File: config.mk
export PLATFORM = ihp-sg13g2
export DESIGN_NAME = uart_tx_param
export DESIGN_NICKNAME = d
export VERILOG_FILES = /design/src/rtl/uart_pkg.sv /design/src/rtl/uart_baud_gen.sv /design/src/rtl/uart_tx_param.sv
export SDC_FILE = /design/constraint.sdc
export NUM_CORES = 1
export LEC_CHECK = 0
export BUFFER_PORTS_ARGS = -buffer_cell sg13g2_buf_2
export CAP_MARGIN = 25
export CORE_ASPECT_RATIO = 0.6
export CORE_MARGIN = 20
export CORE_UTILIZATION = 40
export DETAILED_ROUTE_END_ITERATION = 10
export HOLD_SLACK_MARGIN = 0.08
export PLACE_DENSITY_LB_ADDON = 0.1
export SYNTH_ARGS = -nofsm -noshare
export SYNTH_HDL_FRONTEND = slang
export SYNTH_SLANG_ARGS = --single-unit
export TNS_END_PERCENT = 50
File: constraint.sdc
create_clock -name CLOCK_50 -period 1.2 [get_ports CLOCK_50]
set_clock_uncertainty 0.1 [all_clocks]
set_input_delay 0.18 -clock CLOCK_50 [delete_from_list [all_inputs] [get_ports CLOCK_50]]
set_output_delay 0.18 -clock CLOCK_50 [all_outputs]
set_load 0.1 [all_outputs]
File: src/rtl/uart_pkg.sv
// Shared UART definitions: parity modes, FSM state encoding, clog2 helper.
// Used by uart_tx_param and the baud generator.
package uart_pkg;

  localparam int PAR_NONE = 0;
  localparam int PAR_ODD  = 1;
  localparam int PAR_EVEN = 2;

  localparam logic [2:0] ST_IDLE   = 3'd0;
  localparam logic [2:0] ST_START  = 3'd1;
  localparam logic [2:0] ST_DATA   = 3'd2;
  localparam logic [2:0] ST_PARITY = 3'd3;
  localparam logic [2:0] ST_STOP   = 3'd4;

  function automatic int clog2(input int v);
    int r;
    r = 0;
    for (int i = 0; i < 31; i++)
      if ((1 << i) < v) r = i + 1;
    return r;
  endfunction

endpackage

File: src/rtl/uart_baud_gen.sv
// Bit-period timer: counts 0..CLKS_PER_BIT-1 while enabled, 0 otherwise.
// Ports: i_clk, i_rst_n, i_clear (reload 0), i_enable, o_bit_end (count==max).
module uart_baud_gen
  import uart_pkg::*;
#(
  parameter int CLKS_PER_BIT = 434
) (
  input  logic i_clk,
  input  logic i_rst_n,
  input  logic i_clear,
  input  logic i_enable,
  output logic o_bit_end
);

  localparam int W = clog2(CLKS_PER_BIT);
  localparam logic [W-1:0] MAX = W'(CLKS_PER_BIT - 1);

  logic [W-1:0] r_cnt;
  logic [W-1:0] w_cnt_nxt;
  logic         r_end;

  always_comb begin
    w_cnt_nxt = '0;
    if (i_clear)
      w_cnt_nxt = '0;
    else if (i_enable)
      w_cnt_nxt = (r_cnt == MAX) ? '0 : r_cnt + W'(1);
  end

  // Strobe is registered from the next count so it
  // lines up with the cycle where r_cnt == MAX.
  always_ff @(posedge i_clk or negedge i_rst_n) begin
    if (!i_rst_n) begin
      r_cnt <= '0;
      r_end <= 1'b0;
    end else begin
      r_cnt <= w_cnt_nxt;
      r_end <= (w_cnt_nxt == MAX);
    end
  end

  assign o_bit_end = r_end;

endmodule

File: src/rtl/uart_tx_param.sv
// Parametrised UART transmitter with valid/ready input, parity, 1/2 stop bits.
// Ports: CLOCK_50, Reset_N, Tx_Valid, Tx_Data, Tx_Ready, Serial_Data, Busy, Tx_Done.
module uart_tx_param
  import uart_pkg::*;
#(
  parameter int CLKS_PER_BIT = 434,
  parameter int DATA_WIDTH   = 8,
  parameter int PARITY_MODE  = 0,
  parameter int STOP_BITS    = 1
) (
  input  logic                  CLOCK_50,
  input  logic                  Reset_N,
  input  logic                  Tx_Valid,
  input  logic [DATA_WIDTH-1:0] Tx_Data,
  output logic                  Tx_Ready,
  output logic                  Serial_Data,
  output logic                  Busy,
  output logic                  Tx_Done
);

  if (PARITY_MODE < PAR_NONE || PARITY_MODE > PAR_EVEN) begin : g_bad_par
    $error("uart_tx_param: illegal PARITY_MODE");
  end
  if (STOP_BITS < 1 || STOP_BITS > 2) begin : g_bad_stop
    $error("uart_tx_param: illegal STOP_BITS");
  end
  if (DATA_WIDTH < 5 || DATA_WIDTH > 9) begin : g_bad_dw
    $error("uart_tx_param: illegal DATA_WIDTH");
  end

  localparam logic [3:0] LAST_DATA = 4'(DATA_WIDTH - 1);
  localparam logic [3:0] LAST_STOP = 4'(STOP_BITS - 1);

  logic [2:0]            r_state;
  logic [DATA_WIDTH-1:0] r_shift;
  logic [3:0]            r_bitcnt;
  logic                  r_par;
  logic                  r_serial;
  logic                  r_busy;

  logic w_bit_end;
  logic w_last_stop;
  logic w_ready;
  logic w_xfer;
  logic w_par;

  assign w_last_stop = (r_state == ST_STOP) && (r_bitcnt == LAST_STOP);
  assign w_ready     = (r_state == ST_IDLE) || (w_last_stop && w_bit_end);
  assign w_xfer      = Tx_Valid && w_ready;
  assign w_par       = (PARITY_MODE == PAR_ODD) ? ~^Tx_Data : ^Tx_Data;

  uart_baud_gen #(
    .CLKS_PER_BIT(CLKS_PER_BIT)
  ) u_baud (
    .i_clk    (CLOCK_50),
    .i_rst_n  (Reset_N),
    .i_clear  (w_xfer),
    .i_enable (r_state != ST_IDLE),
    .o_bit_end(w_bit_end)
  );

  // Serial_Data is driven straight from r_serial, which is
  // loaded with the level of the bit about to start.
  always_ff @(posedge CLOCK_50 or negedge Reset_N) begin
    if (!Reset_N) begin
      r_state  <= ST_IDLE;
      r_shift  <= '0;
      r_bitcnt <= '0;
      r_par    <= 1'b0;
      r_serial <= 1'b1;
      r_busy   <= 1'b0;
    end else begin
      if (w_xfer) begin
        r_state  <= ST_START;
        r_shift  <= Tx_Data;
        r_par    <= w_par;
        r_serial <= 1'b0;
        r_busy   <= 1'b1;
      end else if (w_bit_end) begin
        case (r_state)
          ST_START: begin
            r_state  <= ST_DATA;
            r_bitcnt <= '0;
            r_serial <= r_shift[0];
          end
          ST_DATA: begin
            if (r_bitcnt == LAST_DATA) begin
              r_bitcnt <= '0;
              if (PARITY_MODE != PAR_NONE) begin
                r_state  <= ST_PARITY;
                r_serial <= r_par;
              end else begin
                r_state  <= ST_STOP;
                r_serial <= 1'b1;
              end
            end else begin
              r_bitcnt <= r_bitcnt + 4'd1;
              r_shift  <= r_shift >> 1;
              r_serial <= r_shift[1];
            end
          end
          ST_PARITY: begin
            r_state  <= ST_STOP;
            r_bitcnt <= '0;
            r_serial <= 1'b1;
          end
          ST_STOP: begin
            if (r_bitcnt == LAST_STOP) begin
              r_state  <= ST_IDLE;
              r_bitcnt <= '0;
              r_busy   <= 1'b0;
            end else begin
              r_bitcnt <= r_bitcnt + 4'd1;
            end
            r_serial <= 1'b1;
          end
          default: begin
            r_state  <= ST_IDLE;
            r_serial <= 1'b1;
            r_busy   <= 1'b0;
          end
        endcase
      end
    end
  end

  // Ready/Done are decoded from flops only (state, bit
  // counter, registered strobe), never from Tx_Valid.
  assign Tx_Ready    = w_ready;
  assign Tx_Done     = w_last_stop && w_bit_end;
  assign Serial_Data = r_serial;
  assign Busy        = r_busy;

endmodule

* Word level (Yosys, flattened, before mapping)
Index checks and enable logic that the tools add are counted.
Word-level totals: register bits after elaboration 27, output and inout port bits 4, word-level logic and storage cells 60
Cells by class: $add $sub $neg 2, eq/ne operators 11, muxes and demuxes 23, bitwise operators 1, reductions and logical operators 16
Operators with widths (count):
- $mux W8 | 4
- $mux W9 | 3
- $eq A9 B9 Y1 const B | 2
- $mux W3 | 4
- $pmux W3 S4 | 1
- $pmux W4 S3 | 1
- $reduce_and A3 Y1 | 4
- $add A9 B1 Y9 const B | 1
- $mux W4 | 2
- $eq A3 B2 Y1 const B | 2
- $mux W1 | 6
- $reduce_bool A3 Y1 | 2
- $add A4 B1 Y4 const B | 1
- $eq A4 B3 Y1 const B | 1
- $logic_not A4 Y1 | 1
- $ne A2 B1 Y1 const B | 2
- $pmux W1 S2 | 2
- $reduce_bool A2 Y1 | 2
- $eq A3 B1 Y1 const B | 1
- $eq A3 B3 Y1 const B | 1
- $logic_and A1 B1 Y1 | 3
- $logic_not A3 Y1 | 1
- $ne A3 B1 Y1 const B | 1
- $ne A3 B2 Y1 const B | 1
- 4 further kinds | 4

* Logic depth before layout (Yosys ltp)
Gate-level depths: netlist of the first run.
depth in word-level cells 7, gate-level depth with buffers 6, depth with buffers taken out 5

* Hierarchy
Synthesis of the first run repeated with hierarchy kept, for this count alone.
Second synthesis, totals: cells, all modules 162, area total of the unflattened synthesis 2765.1 um^2
Modules (own cells, without submodules):
- uart_tx_param | instances 1, cells each 112, area an instance 1852.4 um^2
- uart_baud_gen | instances 1, cells each 50, area an instance 912.6 um^2

* Worst setup path after synthesis of the first run
Ideal clock, no wire load.
path kind reg-to-output, start register r_bitcnt[0], end output Tx_Ready, data arrival time 1.213 ns, data required time 0.920 ns, path slack -0.293 ns, cell stages (with the launch flop) 4, cells stage by stage dfrbpq_1 nor4_2 nand2_2 a21oi_1
On the way: word-level cells in the longest chain between the ends 4
Ends and longest elaborated chain:
- start, declared | line uart_tx_param.sv:36 | logic [3:0] r_bitcnt;
- start signal, assigned | line uart_tx_param.sv:97 | r_bitcnt <= r_bitcnt + 4'd1;
- start signal, assigned | line uart_tx_param.sv:113 | r_bitcnt <= r_bitcnt + 4'd1;
- $logic_not A4 Y1 | line uart_tx_param.sv:47 | assign w_last_stop = (r_state == ST_STOP) && (r_bitcnt == LAST_STOP);
- $logic_and A1 B1 Y1 | line uart_tx_param.sv:47
- $logic_and A1 B1 Y1 | line uart_tx_param.sv:48 | assign w_ready = (r_state == ST_IDLE) || (w_last_stop && w_bit_end);
- $logic_or A1 B1 Y1 | line uart_tx_param.sv:48
- end, declared | line uart_tx_param.sv:15 | output logic Tx_Ready,
Every way passes these cells.

* Worst setup path after layout of the first run
start register r_bitcnt[2], end output Tx_Ready
Same word-level chain as after synthesis.

==> summary.txt, run 1 <==
Drt
  • Drt first-iter violations: 65
  • First-pass iteration count of the detailed router: 3
  • Via density: ~6
  • Via Count: between 1000 and 1500
  • DR WL/cell: 22.9 microns
  • DR DRC count: 0
  • Final WL: 4880 microns
  • Post-route ant nets: 0

Synth
  • Post-synth top flop: dfrbpq_1
  • Yosys warns: 1
  • Synth Instances: roughly 150
  • Cell Area, Synth: 2660 sq um
  • Mapped Avg Cell Area: 17.8 sq um
  • Post-Syn Nets: 160
  • Distinct cells, synth: 27
  • Sequential share of the synthesized area: 49.8%
  • Seq cells post-synth: 27

Power
  • PD cells: 479 nW/um^2
  • VDD IR max: between 0.004 and 0.005 V
  • Leak Pwr: 181 nW

Final layout
  • Final instance area: 3360 sq um
  • Util after Layout: 56.6%
  • Nets: 223
  • ANT cells: 0
  • Layout cell share with drive strength beyond 1: 18.8%
  • Synth-to-Final Area Change: 26.4%
  • # fillers: 326

Critical path
  • Required @ worst endpoint: 0.92 ns
  • Crit. End Element: primary output
  • CP Cell Sequence: nor4_2 > nand2_2 > buf_2 > a21oi_2 > buf_16
  • Worst Path Class, Setup: flip-flop to primary output
  • Data arrival time of the critical path: 0.99 ns
  • CP peak stage delay: 0.20 ns
  • CP top delay family: simple AND/OR/NAND/NOR gates
  • CP max FO: 2
  • CP max stage cell: nor4_2
  • Setup crit start kind: flip-flop
  • Crit path buf inv count: 2

Place
  • Placed Instance Area: 3040 sq um
  • DP HPWL: 3820 microns
  • Routability Congestion: 0.492
  • PortBufs: 14
  • Worst slack at placement: -0.0468 ns

Die
  • DIE AREA: 15000 sq um
  • Die Ht: 103 microns
  • Row Count: 15
  • I/O Pins: 15
  • Core area: 5930 sq um
  • Die Span X: between 100 and 150 microns
  • Initial core utilization: between 40% and 50%
  • Number of tapcells: 0

Clock network
  • Num CTS Buffers: 5
  • Worst-path clk slew: 0.05 ns
  • H-tree depth: 2
  • Clock Latency Late Sink: 0.20 ns
  • Clk buf depth: 2
  • Clock Sinks: 27
  • Root Buffer: buf_4
  • TritonCTS clock tree: done

STA
  • RSZ-0062 raised after global routing: true
  • Hold Vio Cnt, Final: 0
  • Post-layout min period: around 1.3 ns
  • Slew Viols, Final: 0
  • Final period util: 105%
  • Setup violators final: 11
  • Normalized max-slew margin: 90.5%
  • Max Clock Freq: between 700 and 800 MHz
  • Max-fanout violation count: 0
  • Actual slew at the worst max-slew pin: 0.239 ns
  • Worst Slack Setup Final: -0.0654 ns

Global routing
  • Number of antenna violations at the first check in global routing: 0
  • Grt ovf: 0
  • Vias in the first global route: 1411
  • GRT Total Usage: 4.62%
  • First-pass GRT wire length: around 7800 microns
  • Largest net degree at the start of global routing: 9

Hold path
  • Hold WC Path Type: input pin to asynchronous set/reset pin

Flow run
  • Maxcap violations: 0

Run status
  • Run status: finished, violations left
  • Failing checks: negative setup slack
==> repair_timing <==
action,CTS,global route
hold endpoints to repair,8,0
cloned,0,0
pin swaps,7,7
setup buffers,7,2
resized for setup,5,4
setup endpoints to repair,14,27
hold buffers,8,0
==> worst reg2reg max path: cells and delay by family, from the launching register on <==
kind	cells	stage delay, ns
and+or+nand+nor	3	0.40
buffers and inverters	2	0.24
AOI/OAI and AO/OA	2	0.22
DFF	1	0.19
==> per-layer routing <==
metal   vias up  global-route usage, %  wire length, microns
Metal3       15                   8.95                  2550
Metal2      579                   9.54                  2270
Metal5        -                      0                     0
Metal1      667                      -                     -
Metal4        0                      0                    55
==> cells in the mapped netlist, drive strengths merged (4+ instances only) <==
master	number	share of area, %
dfrbpq	27	50
nor2	18	5.2
o21ai	18	6.1
mux2	15	10
nand2	9	2.7
a21oi	7	2.6
nor2b	6	2.0
nand2b	5	1.7
nand3	5	1.7
xor2	5	2.7
inv	4	0.82
nand3b	4	1.9
nand4	4	1.6
==> metrics by stage <==
| step | instances | TNS (ns) | hold WS, ns | total power [W] |
|---|---|---|---|---|
| final | 213 | -0.510 | 0.106 | 0.00161 |
| after global routing | 213 | -2.42 | 0.0998 | 0.00164 |
| after CTS | 212 | -0.815 | 0.104 | 0.00162 |
| after detailed placement | 189 | -0.305 | 0.213 | 0.00123 |
| after global placement | 189 | -0.00122 | 0.219 | 0.00123 |
| after floorplan | 149 | 0 | 0.177 | 0.00120 |
==> layout make-up <==
cell class | instances | area (sq um) | area share (%)
clock buffer | 7 | 87.1 | 2.59
clock inverter | 1 | 5.44 | 0.162
inverter | 4 | 21.8 | 0.649
multi-input combinational | 115 | 1270 | 37.8
sequential | 27 | 1330 | 39.6
timing repair buffer | 59 | 644 | 19.2
==> sequential cells by signal (all words and copies together), names as in the netlist <==
signal and cells:
r_state 3, u_baud.o_bit_end 1, r_bitcnt 4, Serial_Data 1, u_baud.r_cnt 9, r_shift 8
Busy 1
==> power by group <==
group / switching, W / internal (W)
registers: 0 / 0.00118
clock network: 0.000205 / 0.000176
logic: 0.0000188 / 0.0000245
==> cell families (layout without fill, tap and decap cells) <==
kind of cell,Yosys count,in the layout,share of synthesized area (%)
mux,15,15,10.2
buf+inv,7,71,2.80
compound gates,26,26,9.15
xor+xnor,8,8,4.37
simple gates,66,66,23.6
flops,27,27,49.8
==> worst paths after layout <==
| check | startpoint | endpoint | slack (ns) | depth (start not counted) |
|---|---|---|---|---|
| min in group CLOCK_50 | Tx_Valid | Busy | 0.13 | 3 |
| max | r_bitcnt[2] | Tx_Ready | -0.07 | 5 |
| max in group asynchronous | Reset_N | r_bitcnt[3] | 0.58 | 2 |
| max reg2reg | r_bitcnt[2] | r_bitcnt[0] | -0.06 | 7 |
| min | Reset_N | r_shift[7] | 0.11 | 1 |
| min reg2reg | Busy | Busy | 0.23 | 2 |
==> layout by cell type (no fill, tap or decap), types with 5 or more instances in the layout <==
master,synthesis,routed
dlygate4sd3_1,0,8
o21ai_1,18,18
nand3_1,5,5
mux2_1,15,15
nor2_1,16,16
buf_1,0,31
nor2b_1,6,5
a21oi_1,6,5
buf_2,0,16
dfrbpq_1,27,23
inv_1,4,5
nand2_1,7,7
xor2_1,5,5
nand2b_1,5,5
buf_4,2,8
Power figures use the tool's default switching activity.
==> run 2: changes to the inputs <==
--- a/config.mk
+++ b/config.mk
@@ -12,6 +12,7 @@
 export CORE_UTILIZATION = 40
 export DETAILED_ROUTE_END_ITERATION = 10
 export HOLD_SLACK_MARGIN = 0.08
+export MAX_ROUTING_LAYER = Metal4
 export PLACE_DENSITY_LB_ADDON = 0.1
 export SYNTH_ARGS = -nofsm -noshare
 export SYNTH_HDL_FRONTEND = slang
==> run 2 against run 1 <==
Effect of this change: critical path depth up 2; the run still ends with negative setup slack unresolved; clock power down 1%; global-route usage up 1.8 points; flip-flop and latch count unchanged; critical endpoint is now r_bitcnt[0]; fmax decreased by 1.3%; total power decreased by 0.25%.
==> summary.txt, run 2 (synthesized netlist as in run 1, its figures left out) <==
Run status
  • Run status: finished, violations left (unchanged)
  • Failing checks: negative setup slack (unchanged)

Power
  • Power Total: 0.00160 W (was 0.00161 W)
  • VDD IR max: 0.00403 V (was 0.00404 V)
  • Switching Fraction: 13.7% (was 13.9%)
  • Seq pwr share: 73.8% (was 73.6%)
  • Sw Pwr: 0.000220 W (was 0.000224 W)
  • Leak Pwr: 181 nW (unchanged)
  • Internal Power: 0.00138 W (about the same)
  • Combinational fraction of design power: 2.7% (about the same)
  • PD cells: 478 nW/um^2 (was 479 nW/um^2)
  • Clock power share: 23.5% (was 23.7%)

Place
  • Routability Congestion: 0.603 (was 0.492)
  • DP HPWL: 3820 microns (unchanged)
  • Worst slack at placement: -0.0468 ns (unchanged)
  • PortBufs: 14 (unchanged)

Final layout
  • Largest regs: u_baud.r_cnt: 9 flops, r_shift: 8 flops, r_bitcnt: 4 flops (unchanged)
  • Max reg flops: 9 (unchanged)
  • Synth-to-Final Area Change: 26.4% (unchanged)
  • Most common cell after layout, fill and taps aside: buf_1 (unchanged)
  • # fillers: 326 (unchanged)
  • ANT cells: 0 (unchanged)
  • Util after Layout: 56.6% (unchanged)
  • Top reg by flops: u_baud.r_cnt (unchanged)
  • Nets: 223 (unchanged)
  • Commonest non-fill, non-tap cells in the layout: buf_1 (31), dfrbpq_1 (23), o21ai_1 (18) (unchanged)
  • Layout cell share with drive strength beyond 1: 18.8% (unchanged)

STA
  • Setup violators final: 11 (unchanged)
  • Max Clock Freq: 780 MHz (was 790 MHz)
  • Actual slew at the worst max-slew pin: 0.245 ns (was 0.239 ns)
  • Normalized max-slew margin: 90.2% (was 90.5%)
  • Final period util: 107% (was 105%)
  • Worst Slack Setup Final: -0.0822 ns (was -0.0654 ns)
  • Hold Vio Cnt, Final: 0 (unchanged)
  • RSZ-0062 raised after global routing: true (unchanged)
  • Slew Viols, Final: 0 (unchanged)
  • Post-layout min period: 1.28 ns (was 1.27 ns)
  • Max-fanout violation count: 0 (unchanged)
  • Hold_ws: 0.109 ns (was 0.106 ns)

Critical path
  • Critical path origin: r_bitcnt[2] (unchanged)
  • CP Cell Sequence: nor4_2 > buf_1 > buf_1 > nand2_1 > a21oi_2 > nand2b_1 > o21ai_1 (was nor4_2 > nand2_2 > buf_2 > a21oi_2 > buf_16)
  • Capturing point of the worst reg2reg path: r_bitcnt[0] (unchanged)
  • Reg2reg path depth: 7 (unchanged)
  • Crit. End Element: flip-flop (was primary output)
  • CP max FO: 6 (was 2)
  • Data arrival time of the critical path: 1.26 ns (was 0.99 ns)
  • Setup crit start kind: flip-flop (unchanged)
  • Worst r2r src: r_bitcnt[2] (unchanged)
  • CP max stage cell: nor4_2 (unchanged)
  • Most frequent cell on the critical path: buf_1
  • CP peak stage delay: 0.22 ns (was 0.20 ns)
  • Worst Path Class, Setup: flip-flop to flip-flop (was flip-flop to primary output)
  • R2R setup slack: -0.08 ns (was -0.06 ns)
  • Required @ worst endpoint: 1.18 ns (was 0.92 ns)

Clock network
  • Root Buffer: buf_4 (unchanged)
  • Clock Sinks: 27 (unchanged)
  • H-tree depth: 2 (unchanged)
  • Num CTS Buffers: 5 (unchanged)
  • Clk buf depth: 2 (unchanged)
  • TritonCTS clock tree: done (unchanged)
  • Clock Latency Late Sink: 0.20 ns (about the same)
  • Worst-path clk slew: 0.05 ns (about the same)

Die
  • DIE AREA: 15000 sq um (unchanged)
  • Die Ht: 103 microns (unchanged)
  • I/O Pins: 15 (unchanged)
  • Die Span X: 145 microns (unchanged)
  • Initial core utilization: 44.8% (unchanged)
  • Number of tapcells: 0 (unchanged)
  • Core area: 5930 sq um (unchanged)
  • Row Count: 15 (unchanged)

Drt
  • Final WL: 4880 microns (unchanged)
  • Post-route ant nets: 0 (unchanged)
  • DR WL/cell: 22.9 microns (unchanged)
  • Drt first-iter violations: 55 (was 65)
  • Via Count: 1250 (was 1261)
  • First-pass iteration count of the detailed router: 4 (was 3)
  • Via density: 5.87 (was 5.92)
  • DR DRC count: 0 (unchanged)

Hold path
  • Hold WC Path Type: input pin to asynchronous set/reset pin (unchanged)

Global routing
  • First-pass GRT wire length: 7850 microns (was 7830 microns)
  • GRT Total Usage: 6.47% (was 4.62%)
  • Largest net degree at the start of global routing: 9 (unchanged)
  • Number of antenna violations at the first check in global routing: 0 (unchanged)
  • Vias in the first global route: 1412 (was 1411)
  • Grt ovf: 0 (unchanged)

Flow run
  • Maxcap violations: 0 (unchanged)
-- run 2: layout make-up --
type / count / area (sq um) / share of cell area (%)
sequential: 27 / 1330 / 39.6
multi-input combinational: 115 / 1270 / 37.8
clock inverter: 1 / 5.44 / 0.162
inverter: 4 / 21.8 / 0.649
clock buffer: 7 / 87.1 / 2.59
timing repair buffer: 59 / 644 / 19.2
-- run 2: critical path, delay by kind of cell, from the launching register on --
| kind | cells | cell delay, ns |
|---|---|---|
| flip-flops | 1 | 0.19 |
| buffers and inverters | 2 | 0.24 |
| AO/OA/AOI/OAI | 2 | 0.22 |
| AND/OR/NAND/NOR | 3 | 0.42 |
-- run 2: how the worst max path moves through the flow --
stage | to | slack, ns | cells after the start
2_1_floorplan | Tx_Ready | 0.001 | 3
3_3_place_gp | u_baud.o_bit_end | -0.001 | 5
3_5_place_dp | r_shift[6] | -0.05 | 5
4_1_cts | Tx_Ready | -0.09 | 5
5_1_grt | Tx_Ready | -0.15 | 5
6_report | r_bitcnt[0] | -0.08 | 7
-- run 2: routing by layer --
metal	track usage, %	vias to the layer above	wire length (microns)
Metal1	-	667	-
Metal5	-	-	0
Metal4	0	0	39
Metal3	8.92	13	2580
Metal2	9.63	570	2260
-- run 2: repair_timing --
action | in CTS | in global routing
hold buffers | 8 | 0
endpoints found under the setup margin | 14 | 27
gates resized for setup | 5 | 4
setup buffers | 7 | 2
pin swaps | 7 | 7
hold endpoints to repair | 8 | 0
-- run 2: power groups by stage --
stage          clock (W)  sequential [W]  combinational [W]
2_1_floorplan          0         0.00120         0.00000106
6_report        0.000376         0.00118          0.0000434
3_5_place_dp           0         0.00120          0.0000280
3_3_place_gp           0         0.00120          0.0000271
4_1_cts         0.000389         0.00118          0.0000438
5_1_grt         0.000415         0.00118          0.0000472
-- run 2: through the flow --
step	instances	instance area (sq um)	setup TNS, ns
2_1_floorplan	149	2670	0
3_3_place_gp	189	3040	-0.00122
3_5_place_dp	189	3040	-0.305
4_1_cts	212	3340	-0.815
5_1_grt	213	3360	-2.42
6_report	213	3360	-0.713
==> run 3: changes to the inputs <==
--- a/config.mk
+++ b/config.mk
@@ -14,6 +14,7 @@
 export HOLD_SLACK_MARGIN = 0.08
 export MAX_ROUTING_LAYER = Metal4
 export PLACE_DENSITY_LB_ADDON = 0.1
+export REMOVE_ABC_BUFFERS = 1
 export SYNTH_ARGS = -nofsm -noshare
 export SYNTH_HDL_FRONTEND = slang
 export SYNTH_SLANG_ARGS = --single-unit
==> run 3 against run 2 <==
Effect of this change: the run still ends with negative setup slack unresolved; cell area is 0.43% lower; clock power decreased by 9.6%; global-route usage fell by 0.084 points; worst setup slack gained 0.012 ns; routed wire length decreased by 2.3%; hold slack worse by 0.012 ns; register-to-register slack is essentially flat; critical path depth unchanged; largest cell class unchanged; core utilization is 0.24 points lower; die area stayed put; first-iteration DRC count is 62% higher; fmax grew 0.98%; critical path type unchanged.
==> summary.txt, run 3 (synthesized netlist as in run 1, its figures left out) <==
Run status
  • Run status: finished, violations left (unchanged)
  • Failing checks: negative setup slack (unchanged)

Clock network
  • Clock Latency Late Sink: 0.20 ns (about the same)
  • Num CTS Buffers: 5 (unchanged)
  • Clk buf depth: 2 (unchanged)
  • Root Buffer: buf_4 (unchanged)
  • Clock Sinks: 27 (unchanged)
  • H-tree depth: 2 (unchanged)
  • TritonCTS clock tree: done (unchanged)
  • Worst-path clk slew: 0.05 ns (about the same)

Die
  • Die Span X: 145 microns (unchanged)
  • DIE AREA: 15000 sq um (unchanged)
  • Die Ht: 103 microns (unchanged)
  • Row Count: 15 (unchanged)
  • Core area: 5930 sq um (unchanged)
  • I/O Pins: 15 (unchanged)
  • Number of tapcells: 0 (unchanged)
  • Initial core utilization: 44.8% (unchanged)

STA
  • Final period util: 106% (was 107%)
  • Worst Slack Setup Final: -0.0698 ns (was -0.0822 ns)
  • RSZ-0062 raised after global routing: true (unchanged)
  • Hold Vio Cnt, Final: 0 (unchanged)
  • Actual slew at the worst max-slew pin: 0.275 ns (was 0.245 ns)
  • Slew Viols, Final: 0 (unchanged)
  • Setup violators final: 11 (unchanged)
  • Post-layout min period: 1.27 ns (was 1.28 ns)
  • Max Clock Freq: 788 MHz (was 780 MHz)
  • Normalized max-slew margin: 89.0% (was 90.2%)
  • Total negative slack: -0.450 ns (was -0.713 ns)
  • Hold_ws: 0.0965 ns (was 0.109 ns)
  • Max-fanout violation count: 0 (unchanged)

Drt
  • DR WL/cell: 22.8 microns (was 22.9 microns)
  • Drt first-iter violations: 89 (was 55)
  • First-pass iteration count of the detailed router: 4 (unchanged)
  • Final WL: 4760 microns (was 4880 microns)
  • Top sig layer: Metal4 (unchanged)
  • DR DRC count: 0 (unchanged)
  • Via Count: 1220 (was 1250)
  • Via density: 5.84 (was 5.87)
  • Metal2 WL: 2420 microns (was 2260 microns)
  • Metal4 wire length: 86 microns (was 39 microns)
  • WL Metal3: 2260 microns (was 2580 microns)
  • Post-route ant nets: 0 (unchanged)

Global routing
  • Number of antenna violations at the first check in global routing: 0 (unchanged)
  • Largest net degree at the start of global routing: 9 (unchanged)
  • First-pass GRT wire length: 7830 microns (was 7850 microns)
  • Grt ovf: 0 (unchanged)
  • Vias in the first global route: 1376 (was 1412)
  • GRT Total Usage: 6.38% (was 6.47%)

Final layout
  • Largest regs: u_baud.r_cnt: 9 flops, r_shift: 8 flops, r_bitcnt: 4 flops (unchanged)
  • Nets: 221 (was 223)
  • Max reg flops: 9 (unchanged)
  • Synth-to-Final Area Change: 25.8% (was 26.4%)
  • Util after Layout: 56.3% (was 56.6%)
  • Top reg by flops: u_baud.r_cnt (unchanged)
  • Post-Layout Cell Count: 209 (was 213)
  • Commonest non-fill, non-tap cells in the layout: buf_1 (27), dfrbpq_1 (21), buf_2 (19) (was buf_1 (31), dfrbpq_1 (23), o21ai_1 (18))
  • Layout cell share with drive strength beyond 1: 23.9% (was 18.8%)
  • Most common cell after layout, fill and taps aside: buf_1 (unchanged)
  • ANT cells: 0 (unchanged)

Critical path
  • Required @ worst endpoint: 1.18 ns (about the same)
  • CP max FO: 6 (unchanged)
  • Capturing point of the worst reg2reg path: r_bitcnt[0] (unchanged)
  • R2R setup slack: -0.07 ns (was -0.08 ns)
  • Worst r2r src: r_bitcnt[2] (unchanged)
  • Reg2reg path depth: 7 (unchanged)
  • Data arrival time of the critical path: 1.25 ns (was 1.26 ns)
  • Worst Path Class, Setup: flip-flop to flip-flop (unchanged)
  • Setup crit start kind: flip-flop (unchanged)
  • Crit. End Element: flip-flop (unchanged)

Place
  • Routability Congestion: 0.592 (was 0.603)
  • PortBufs: 14 (unchanged)
  • DP HPWL: 3680 microns (was 3820 microns)
  • DP Cell Count: 190 (was 189)

Hold path
  • Hold Startpoint: Tx_Data[4]
  • Hold path depth: 2
  • Worst hold endpoint: r_shift[4]
  • Hold WC Path Type: input pin to flip-flop (was input pin to asynchronous set/reset pin)

Power
  • VDD IR max: 0.00319 V (was 0.00403 V)
  • Leak Pwr: 182 nW (was 181 nW)
  • Power Total: 0.00157 W (was 0.00160 W)
  • PD cells: 468 nW/um^2 (was 478 nW/um^2)

Flow run
  • Maxcap violations: 0 (unchanged)
[run 3: critical path, cell delays in order (launching register included)]
cell	delay, ns
dfrbpq_2	0.20
nor4_2	0.22
buf_2	0.14
buf_2	0.09
nand2_2	0.05
a21oi_2	0.13
nand2b_2	0.14
o21ai_1	0.07
[run 3: layer usage]
| layer | track usage (%) | vias to the layer above |
|---|---|---|
| Metal4 | 0 | 0 |
| Metal5 | - | - |
| Metal2 | 10.5 | 541 |
| Metal1 | - | 661 |
| Metal3 | 8.07 | 18 |
[run 3: power by group]
part           internal [W]  total [W]  switching [W]
logic             0.0000224  0.0000401      0.0000176
clock network      0.000157   0.000340       0.000183
registers           0.00119    0.00119              0
total               0.00136    0.00157       0.000201
[run 3: final cells by class]
cell class / count / area (sq um)
clock buffers: 5 / 72.6
clock inverters: 1 / 5.44
fillers: 329 / 2590
inverters: 4 / 21.8
multi-input cells: 115 / 1300
flip-flops and latches: 27 / 1330
repair buffers: 57 / 611
[run 3: worst max-delay path by stage]
stage,end,slack (ns),cells past startpoint,startpoint
floorplan,Tx_Ready,-0.29,3,r_bitcnt[0]
global placement,r_shift[0],-0.02,6,r_bitcnt[1]
detailed placement,r_shift[0],-0.05,6,r_bitcnt[1]
CTS,Tx_Ready,-0.07,4,r_bitcnt[3]
global route,Tx_Ready,-0.13,4,r_bitcnt[2]
finish,r_bitcnt[0],-0.07,7,r_bitcnt[2]
[run 3: what timing repair did]
| action | 4_1_cts | 5_1_grt |
|---|---|---|
| hold buffers | 7 | 0 |
| setup buffers | 4 | 2 |
| setup endpoints to repair | 15 | 23 |
| gates resized for setup | 12 | 9 |
| endpoints found under the hold margin | 7 | 0 |
| pin swaps | 10 | 15 |
[run 3: per-stage QoR]
stage          setup WS [ns]  cell area (sq um)
2_1_floorplan         -0.293               2600
3_3_place_gp         -0.0200               3030
3_5_place_dp         -0.0508               3030
4_1_cts              -0.0661               3280
5_1_grt               -0.130               3340
6_report             -0.0698               3340
